$ cat config.mk
export PLATFORM = asap7
export DESIGN_NAME = input_debounce_flat
export DESIGN_NICKNAME = d
export VERILOG_FILES = /design/src/rtl/input_debounce_pkg.sv /design/src/rtl/input_debounce_if.sv /design/src/rtl/input_debounce_ch.sv /design/src/rtl/input_debounce.sv /design/src/flat_wrapper.sv
export SDC_FILE = /design/constraint.sdc
export NUM_CORES = 1
export LEC_CHECK = 0
export BUFFER_PORTS_ARGS = -buffer_cell BUFx2_ASAP7_75t_R
export CORE_MARGIN = 0.5
export CORE_UTILIZATION = 33
export CORNER = WC
export CTS_CLUSTER_DIAMETER = 5
export DETAILED_ROUTE_END_ITERATION = 10
export SLEW_MARGIN = 30
export SYNTH_ARGS = -nofsm -noshare
export SYNTH_HDL_FRONTEND = slang
export SYNTH_SLANG_ARGS = --single-unit
$ cat constraint.sdc
# times in ps, capacitances in fF
create_clock -name DB_i_clk -period 630 [get_ports DB_i_clk]
set_clock_uncertainty 5 [all_clocks]
set_input_delay 31.5 -clock DB_i_clk [delete_from_list [all_inputs] [get_ports DB_i_clk]]
set_output_delay 31.5 -clock DB_i_clk [all_outputs]
set_load 3 [all_outputs]
$ cat src/rtl/input_debounce_pkg.sv
// Shared constants and helpers for the two-channel input debouncer.
// Optional edge-pulse outputs are enabled by defining DB_EDGE_PULSE_EN.
package debounce_pkg;

  localparam int DB_N_CH             = 2;
  localparam int DB_DEBOUNCE_DEFAULT = 4;

  typedef logic [DB_N_CH-1:0] db_vec_t;

  // Counter width for a given window; a one-cycle window still needs one bit.
  function automatic int db_cnt_w(input int cycles);
    return (cycles <= 2) ? 1 : $clog2(cycles);
  endfunction

endpackage

$ cat src/rtl/input_debounce_if.sv
// Raw/debounced level bundle between the board pins and the logic_test operands.
// With DB_EDGE_PULSE_EN defined the bundle also carries rise/fall pulses.
interface input_debounce_if;
  import debounce_pkg::*;

  db_vec_t DB_i_raw;
  db_vec_t DB_o_level;
`ifdef DB_EDGE_PULSE_EN
  db_vec_t DB_o_rise;
  db_vec_t DB_o_fall;

  modport master (output DB_i_raw, input DB_o_level, input DB_o_rise, input DB_o_fall);
  modport slave  (input DB_i_raw, output DB_o_level, output DB_o_rise, output DB_o_fall);
`else
  modport master (output DB_i_raw, input DB_o_level);
  modport slave  (input DB_i_raw, output DB_o_level);
`endif

endinterface

$ cat src/rtl/input_debounce_ch.sv
// One debounce channel: 2-flop synchronizer, stability counter, registered level.
// With DB_EDGE_PULSE_EN defined, also registered one-cycle rise/fall pulses.
module debounce_ch #(
  parameter int DEBOUNCE_CYCLES = 4,
  parameter int CNT_W           = 2
) (
  input  logic i_clk,
  input  logic i_rst_n,
  input  logic i_raw,
  output logic o_level
`ifdef DB_EDGE_PULSE_EN
  ,
  output logic o_rise,
  output logic o_fall
`endif
);

  localparam logic [CNT_W-1:0] CNT_MAX = CNT_W'(DEBOUNCE_CYCLES - 1);

  logic             r_s1;
  logic             r_s2;
  logic [CNT_W-1:0] r_cnt;
  logic             r_level;

  // Any cycle where s2 agrees with the held level restarts the window.
  always_ff @(posedge i_clk or negedge i_rst_n) begin
    if (!i_rst_n) begin
      r_s1    <= 1'b0;
      r_s2    <= 1'b0;
      r_cnt   <= '0;
      r_level <= 1'b0;
    end else begin
      r_s1 <= i_raw;
      r_s2 <= r_s1;
      if (r_s2 == r_level) begin
        r_cnt <= '0;
      end else if (r_cnt == CNT_MAX) begin
        r_level <= r_s2;
        r_cnt   <= '0;
      end else begin
        r_cnt <= r_cnt + CNT_W'(1);
      end
    end
  end

  assign o_level = r_level;

`ifdef DB_EDGE_PULSE_EN
  logic r_level_d;
  logic r_rise;
  logic r_fall;

  // Delayed copy resets to 0 so leaving reset never looks like an edge.
  always_ff @(posedge i_clk or negedge i_rst_n) begin
    if (!i_rst_n) begin
      r_level_d <= 1'b0;
      r_rise    <= 1'b0;
      r_fall    <= 1'b0;
    end else begin
      r_level_d <= r_level;
      r_rise    <= r_level & ~r_level_d;
      r_fall    <= ~r_level & r_level_d;
    end
  end

  assign o_rise = r_rise;
  assign o_fall = r_fall;
`endif

endmodule

$ cat src/rtl/input_debounce.sv
// Two independent debounce channels feeding logic_test's LT_i_0 / LT_i_1.
// Define DB_EDGE_PULSE_EN to add the DB_o_rise / DB_o_fall pulse outputs.
module input_debounce
  import debounce_pkg::*;
#(
  parameter int DEBOUNCE_CYCLES = DB_DEBOUNCE_DEFAULT,
  parameter int CNT_W           = db_cnt_w(DEBOUNCE_CYCLES)
) (
  input  logic             DB_i_clk,
  input  logic             DB_i_rst_n,
  input_debounce_if.slave  db
);

  // Bit 0 drives LT_i_0, bit 1 drives LT_i_1.
  debounce_ch #(
    .DEBOUNCE_CYCLES (DEBOUNCE_CYCLES),
    .CNT_W           (CNT_W)
  ) u_ch0 (
    .i_clk   (DB_i_clk),
    .i_rst_n (DB_i_rst_n),
    .i_raw   (db.DB_i_raw[0]),
    .o_level (db.DB_o_level[0])
`ifdef DB_EDGE_PULSE_EN
    ,
    .o_rise  (db.DB_o_rise[0]),
    .o_fall  (db.DB_o_fall[0])
`endif
  );

  debounce_ch #(
    .DEBOUNCE_CYCLES (DEBOUNCE_CYCLES),
    .CNT_W           (CNT_W)
  ) u_ch1 (
    .i_clk   (DB_i_clk),
    .i_rst_n (DB_i_rst_n),
    .i_raw   (db.DB_i_raw[1]),
    .o_level (db.DB_o_level[1])
`ifdef DB_EDGE_PULSE_EN
    ,
    .o_rise  (db.DB_o_rise[1]),
    .o_fall  (db.DB_o_fall[1])
`endif
  );

endmodule

$ cat src/flat_wrapper.sv
// flat-port wrapper written by rule: the top's interface ports become plain ports
module input_debounce_flat import debounce_pkg::*;
#(
  parameter int DEBOUNCE_CYCLES = DB_DEBOUNCE_DEFAULT,
  parameter int CNT_W           = db_cnt_w(DEBOUNCE_CYCLES)
)
  (DB_i_clk, DB_i_rst_n, db_DB_i_raw, db_DB_o_level);
  input_debounce_if db_i ();
  input  logic DB_i_clk;
  input  logic DB_i_rst_n;
  input wire logic [$bits(db_i.DB_i_raw)-1:0] db_DB_i_raw;
  output wire logic [$bits(db_i.DB_o_level)-1:0] db_DB_o_level;
  assign db_i.DB_i_raw = db_DB_i_raw;
  assign db_DB_o_level = db_i.DB_o_level;
  input_debounce #(.DEBOUNCE_CYCLES(DEBOUNCE_CYCLES), .CNT_W(CNT_W)) u_core (.DB_i_clk(DB_i_clk), .DB_i_rst_n(DB_i_rst_n), .db(db_i));
endmodule
# ---- Word-level counts from Yosys, hierarchy flattened
# Cells that the tools add are included.
dict set report word_totals {
  register_bits 10
  inputBits 4
}
dict set report classes {
  add_sub_neg 2
  n_eq_ne 4
  muxes 4
  bitwise 2
  n_reduce_logical 2
}
# operator n
set ops {}
lappend ops {{$mux W2} 4}
lappend ops {{$add A2 B1 Y2 const B} 2}
lappend ops {{$eq A2 B2 Y1 const B} 2}
lappend ops {{$reduce_and A2 Y1} 2}
lappend ops {{$eq A1 B1 Y1} 2}
lappend ops {{$not A1 Y1} 2}

# ---- Depth between registers and ports, before layout
# Gate-level depths: netlist of run 1.
dict set report logic_depth {
  ltp_word 3
  mapped_depth 2
  ltp_nobuf 2
}

# ---- Hierarchy
# From an unflattened synthesis of run 1, not the netlist that was laid out.
dict set report hier_totals {
  cells_unflattened 30
  hier_area_um2 5.715
}
# module instances cells_each area_each_um2
set modules_own_cells {}
lappend modules_own_cells {debounce_ch 2 15 2.858}

# ---- Least setup slack after synthesis of run 1
# No wires, ideal clock.
dict set report synth_path {
  path_kind {register to register}
  startpoint {reg u_core.u_ch0.r_cnt[0]}
  endpoint {reg u_core.u_ch0.r_level, in the netlist u_core.u_ch0.o_level}
  arrival_time_ps 178.6
  required_ps 587.4
  slack_ps 408.8
  path_stages_with_launch 3
  path_buffers 0
  synth_period_minus_slack_ps 221.2
  cell_sequence {DFFASRHQNx1 -> OA21x2 -> AOI21x1}
}
dict set report synth_via {
  elab_chain_len 2
}
# element line
set synth_lines {}
lappend synth_lines {{from (decl)} input_debounce_ch.sv:22} ;# logic [CNT_W-1:0] r_cnt;
lappend synth_lines {{from (signal assigned)} input_debounce_ch.sv:41} ;# r_cnt <= r_cnt + CNT_W'(1);
lappend synth_lines {{$eq A2 B2 Y1} input_debounce_ch.sv:37} ;# end else if (r_cnt == CNT_MAX) begin
lappend synth_lines {{$reduce_and A2 Y1 (no source line)} -}
lappend synth_lines {{to (signal assigned)} input_debounce_ch.sv:38} ;# r_level <= r_s2;
lappend synth_lines {{to (decl)} input_debounce_ch.sv:23} ;# logic r_level;
# Every way passes these cells.
# A chain may end at the register's enable or synchronous reset.

# ---- Worst setup path in the final report of run 1
dict set report layout_path {
  startpoint {reg u_core.u_ch0.r_level, in the netlist u_core.u_ch0.o_level}
  endpoint {out db_DB_o_level[0]}
}
# element line
set layout_rtl {}
lappend layout_rtl {{to (decl)} flat_wrapper.sv:12} ;# output wire logic [$bits(db_i.DB_o_level)-1:0] db_DB_o_level;
# No word-level cell between the ends.

==> results of run 1 <==
==> registers in the layout (all words and copies together), names as in the netlist <==
register	count
u_core.u_ch0.o_level	1
u_core.u_ch0.r_cnt	2
u_core.u_ch0.r_s1	1
u_core.u_ch0.r_s2	1
u_core.u_ch1.o_level	1
u_core.u_ch1.r_cnt	2
u_core.u_ch1.r_s1	1
u_core.u_ch1.r_s2	1
==> per-stage QoR <==
step / util [%] / std cells / hold WS [ps] / total power, mW / instance area (um2)
floorplan: - / 40 / -1.748 / 0.04181 / 6.328
global placement: 44.07 / 73 / 33.20 / 0.04341 / 7.421
detailed placement: 44.07 / 73 / 33.39 / 0.04372 / 7.421
CTS: 49.00 / 83 / 10.31 / 0.05692 / 8.252
global route: 49.00 / 83 / 10.92 / 0.05855 / 8.252
finish: 49.00 / 83 / 10.91 / 0.05637 / 8.252
==> layout make-up <==
cell class                      instances  area (um2)
Clock buffer                            4      0.3937
Fill cell                              96       8.588
Inverter                                4      0.1750
Multi-Input combinational cell         14       1.779
Sequential cell                        10       3.791
Tap cell                               30      0.8748
Tie cell                               10      0.4374
Timing Repair Buffer                   11      0.8019
==> how the worst min path moves through the flow <==
stage | endpoint | cells past startpoint | slack [ps] | start
floorplan | u_core.u_ch0.o_level | 0 | -2 | DB_i_rst_n
global placement | u_core.u_ch0.r_s1 | 1 | 33 | db_DB_i_raw[0]
detailed placement | u_core.u_ch0.r_s1 | 1 | 33 | db_DB_i_raw[0]
CTS | u_core.u_ch0.r_cnt[0] | 3 | 10 | DB_i_rst_n
global route | u_core.u_ch0.r_cnt[0] | 3 | 11 | DB_i_rst_n
finish | u_core.u_ch0.r_cnt[0] | 3 | 11 | DB_i_rst_n
==> cell usage after synthesis <==
cell type	number
DFFASRHQNx1	10
INVx1	4
XOR2x1	4
AND2x2	2
AND2x4	2
AOI21x1	2
BUFx2	2
NOR2x1	2
OA21x2	2
TIEHIx1	1
==> power by group through the flow <==
stage / Clock [mW] / Sequential, mW / Combinational, mW
floorplan: 0 / 0.0245 / 0.0173
global placement: 0 / 0.0249 / 0.0185
detailed placement: 0 / 0.0251 / 0.0186
CTS: 0.0130 / 0.0248 / 0.0192
global route: 0.0134 / 0.0251 / 0.0201
finish: 0.0127 / 0.0246 / 0.0190
==> worst register-to-register path, stage by stage (launching register included) <==
cell	delay [ps]
DFFASRHQNx1	114
XOR2x1	46
AND2x4	33
==> routing by layer <==
layer | global-route usage [%] | part of all wire [%]
M2 | 6.855 | 36
M3 | 5.945 | 49
M4 | 2.191 | 12
M5 | 2.431 | 1.7
M6 | 0 | 0
M7 | 0 | 0
==> cell usage in the layout (no fill, tap or decap) <==
master,count
XOR2x1,4
NOR2x1,2
AND2x4,2
TIEHIx1,10
BUFx2,14
AOI21x1,2
INVx1,4
OA21x2,2
AND2x2,2
BUFx8,1
DFFASRHQNx1,10
==> kinds of logic after synthesis <==
| logic type | Yosys count | share of synthesized area [%] |
|---|---|---|
| xor+xnor | 4 | 11.79 |
| other cells | 1 | 0.7371 |
| simple gates | 6 | 10.81 |
| compound gates | 4 | 7.371 |
| buf+inv | 6 | 5.405 |
| flops | 10 | 63.88 |
==> impl_metrics.json, run 1 <==
{
  "insertion_delay_ps": 57,
  "min_path_type": "in2async",
  "power.leakage_nw": 63.18,
  "cts_buffer_depth": 2,
  "clkTransAtPathRegs_ps": 29,
  "synth_top_area_share_pct": 63.88,
  "first_global_vias": 287,
  "setup_violations": 0,
  "period_share_pct": 41.98,
  "drive_gt1_share_pct": 39.62,
  "cts_setup_buffers": 0,
  "start_kind": "flop",
  "layout.nets": 58,
  "syn_area_per_cell_um2": 0.1914,
  "clock_sinks": 10,
  "drt_iter0_drc": 2,
  "r2r_slack_ps": 406,
  "start_util_pct": 35.24,
  "grt-ovfl-total": 0,
  "grt_usage_pct": 3.465,
  "ys_seq_elements": 10,
  "synthesis.area_um2": 5.934,
  "dr_wl_m3_um": 29,
  "core-area_um2": 16.84,
  "htreeDepth": 1,
  "wl_m4_um": 7,
  "status": "finished, final reports clean",
  "n_antenna_cell": 0,
  "period_needed_ps": 264.5,
  "wl_um": 59,
  "cpPeakStageDelay_ps": 112,
  "die_h_um": 5.240,
  "routed_via_density": 3.518,
  "switchingPower_mw": 0.01741,
  "crit_path_end_kind": "primary output",
  "cp_num_cells": 2,
  "wl_per_cell_um": 0.7108,
  "r2r-end": "u_core.u_ch0.r_cnt[1]",
  "p_int_mw": 0.03890,
  "yosysSeqAreaShare_pct": 63.88,
  "peakVddDrop_mv": 1.324,
  "first_pass_iters": 2,
  "syn_inst": 31,
  "drc": 0,
  "cts_tree": "built",
  "slowest_stage": "DFFASRHQNx1",
  "critPathArrivalTime_ps": 228,
  "fin_ws_ps": 365.5,
  "cap_violations": 0,
  "grt_pass1_wl_um": 110,
  "ys_types": 10,
  "p_seq_share_pct": 43.6,
  "setup.worst_path.end": "db_DB_o_level[0]",
  "wl_m2_um": 21,
  "rr_startpoint": "u_core.u_ch0.r_cnt[0]",
  "swShare_pct": 30.88,
  "post_cts_resized": 0,
  "ant_nets": 0,
  "tns_ps": 0,
  "finalHoldViolations": 0,
  "fmax_mhz": 3781,
  "hold_buffers": 6,
  "crit_chain": "INVx1 -> BUFx2",
  "cts_made_buffers": 3,
  "gp_congestion": 0.4782,
  "combPwrFrac_pct": 33.8,
  "reg2reg_depth": 2,
  "dieWidth_um": 5.240,
  "ios": 6,
  "power.density_nw_per_um2": 6830,
  "dp_slack_ps": 405.2,
  "cts_root_buf": "BUFx2",
  "synth_area_leaders": "DFFASRHQNx1 64%, XOR2x1 12%, AND2x4 4.9%",
  "cp_max_fo": 3,
  "critPathTopFamily": "flip-flops",
  "pwr-share-clk_pct": 22.6,
  "synth_top_cell_by_area": "DFFASRHQNx1",
  "area_growth_syn_to_layout_pct": 39.07,
  "cp.required_ps": 594,
  "dieArea_um2": 27.46,
  "startpoint": "u_core.u_ch0.o_level",
  "path_buf_inv": 2,
  "yosys_warnings": 1,
  "path_class": "reg2out",
  "via_count": 292,
  "drv_slew": 0,
  "hpwlAfterDp_um": 46.60,
  "grt_max_degree": 11,
  "placementRows": 15,
  "rsz0062_at_grt": "false",
  "slew_headroom_pct": 75.20,
  "io_buffer_count": 5,
  "tightest_slew_ps": 79.36
}
Power figures use the tool's default switching activity.
==> inputs of run 2 (changes only) <==
==> constraint.sdc (replaced) <==
# times in ps, capacitances in fF
create_clock -name DB_i_clk -period 230 [get_ports DB_i_clk]
set_clock_uncertainty 5 [all_clocks]
set_input_delay 11.5 -clock DB_i_clk [delete_from_list [all_inputs] [get_ports DB_i_clk]]
set_output_delay 11.5 -clock DB_i_clk [all_outputs]
set_load 3 [all_outputs]
==> run 2 against run 1 <==
  * The run now ends with setup timing unresolved
  * Cell area increased by 3.9%
  * Global-route usage rose by 0.34 points
  * Die area is the same
  * Sequential power grew to 2.6 times the previous value
  * Register-to-register slack lost 410 ps
  * Final cell count up 6.0%
  * Combinational power rose to 3.4 times the previous value
  * Routed wire length up 5.1%
  * Largest power group is now combinational logic
==> impl_metrics.json, run 2 (same netlist as run 1, synthesis figures left out) <==
{
  "status": "complete, but fails checks",
  "violations": "setup timing",
  "path_class": "reg2reg",
  "grt_max_degree": 11,
  "total_power_mw": 0.1520,
  "cap_violations": 0,
  "clock_sinks": 10,
  "tightest_slew_ps": 74.42,
  "finalHoldViolations": 0,
  "rsz0062_at_grt": "true",
  "ios": 6,
  "crit_path_end_kind": "flop",
  "setup_violations": 1,
  "htreeDepth": 1,
  "period_needed_ps": 231.2,
  "drv_slew": 0,
  "wl_per_cell_um": 0.7045,
  "grt_pass1_wl_um": 119,
  "core-area_um2": 16.84,
  "cts_tree": "built",
  "ant_nets": 0,
  "cts_root_buf": "BUFx2",
  "cp.required_ps": 255,
  "die_h_um": 5.240,
  "tns_ps": -1.204,
  "n_antenna_cell": 0,
  "drc": 0,
  "min_path_type": "in2async",
  "wl_um": 62,
  "critPathArrivalTime_ps": 256,
  "dieArea_um2": 27.46,
  "top_regs": "u_core.u_ch0.r_cnt: 2 flops, u_core.u_ch1.r_cnt: 2 flops",
  "power.density_nw_per_um2": 17730,
  "final_cell_mix": "16 x BUFx2, 10 x DFFASRHQNx1, 10 x TIEHIx1",
  "start_kind": "flop",
  "stdcell_count": 88,
  "power.leakage_nw": 67.71,
  "drive_gt1_share_pct": 44.83,
  "slew_headroom_pct": 76.74,
  "fmax_mhz": 4325,
  "grt-ovfl-total": 0,
  "dieWidth_um": 5.240,
  "routed_via_density": 3.716,
  "cts_made_buffers": 3,
  "start_util_pct": 35.24,
  "hpwlAfterDp_um": 46,
  "peakVddDrop_mv": 4.286,
  "layout.nets": 64,
  "drt_iter0_drc": 0,
  "dp.cells": 73,
  "crit_chain": "BUFx3 -> XOR2x1 -> AND2x4",
  "grt_usage_pct": 3.800,
  "period_share_pct": 100.5,
  "via_count": 327,
  "cp_max_fo": 2,
  "clkTransAtPathRegs_ps": 26,
  "dp_slack_ps": 4.889,
  "slowest_stage": "DFFASRHQNx1",
  "final_common_cell": "BUFx2",
  "first_pass_iters": 1,
  "critPathTopFamily": "flip-flops",
  "fin_ws_ps": -1.204,
  "cpPeakStageDelay_ps": 89,
  "first_global_vias": 295,
  "area_growth_syn_to_layout_pct": 44.47,
  "cts_buffer_depth": 2,
  "fillCellCount": 83,
  "path_buf_inv": 1,
  "insertion_delay_ps": 56,
  "placementRows": 15,
  "whs_ps": 15.38,
  "io_buffer_count": 5,
  "gp_congestion": 0.4782
}
## run 2: cell type report
cell class	count	area (um2)	share of cell area [%]
tap	30	0.8748	10.20
tie	10	0.4374	5.102
sequential	10	3.791	44.22
inverter	4	0.1750	2.041
multi-input combinational	14	1.779	20.75
timing repair buffer	17	1.298	15.14
clock buffer	3	0.2187	2.551
## run 2: worst paths after layout
check | start | end | slack, ps | depth (start not counted)
setup reg to reg | u_core.u_ch0.o_level | u_core.u_ch0.r_cnt[1] | -1 | 3
max in group asynchronous | DB_i_rst_n | u_core.u_ch1.r_cnt[1] | 181 | 4
setup / recovery | u_core.u_ch0.o_level | u_core.u_ch0.r_cnt[1] | -1 | 3
hold / removal | DB_i_rst_n | u_core.u_ch0.r_cnt[1] | 15 | 4
hold reg to reg | u_core.u_ch1.r_s1 | u_core.u_ch1.r_s2 | 63 | 1
min in group DB_i_clk | db_DB_i_raw[0] | u_core.u_ch0.r_s1 | 28 | 4
## run 2: per-stage QoR
step	instance area, um2	utilization (%)
after floorplan	6.328	-
after global placement	7.421	44.07
after detailed placement	7.421	44.07
after CTS	8.325	49.44
after global routing	8.573	50.91
final	8.573	50.91
## run 2: worst reg2reg max path, delay by kind of cell (launching register included)
| family | cells | stage delay, ps |
|---|---|---|
| simple gates | 1 | 36 |
| buf+inv | 1 | 35 |
| flops | 1 | 89 |
| xor+xnor | 1 | 40 |
## run 2: timing repair
item | CTS | global route
resized for setup | 0 | 2
hold buffers | 7 | 2
pin swaps | 0 | 2
endpoints found under the hold margin | 12 | 2
setup endpoints to repair | 2 | 5
setup buffers | 2 | 1
## run 2: layer usage
layer | up-vias | routed length, um | GRT usage (%)
M1 | 129 | - | -
M2 | 181 | 26 | 8.383
M3 | 11 | 27 | 5.470
M4 | 6 | 5 | 2.191
M5 | 0 | 3 | 3.404
M6 | 0 | 0 | 0
M7 | - | 0 | 0
## run 2: report_power, final
part / internal (mW) / switching [mW] / leakage, nW / total [mW]
combinational: 0.0404 / 0.0249 / 40.9 / 0.0654
clock: 0.0104 / 0.0116 / 2.83 / 0.0220
sequential: 0.0528 / 0.0118 / 24.0 / 0.0646
total: 0.104 / 0.0483 / 67.7 / 0.152
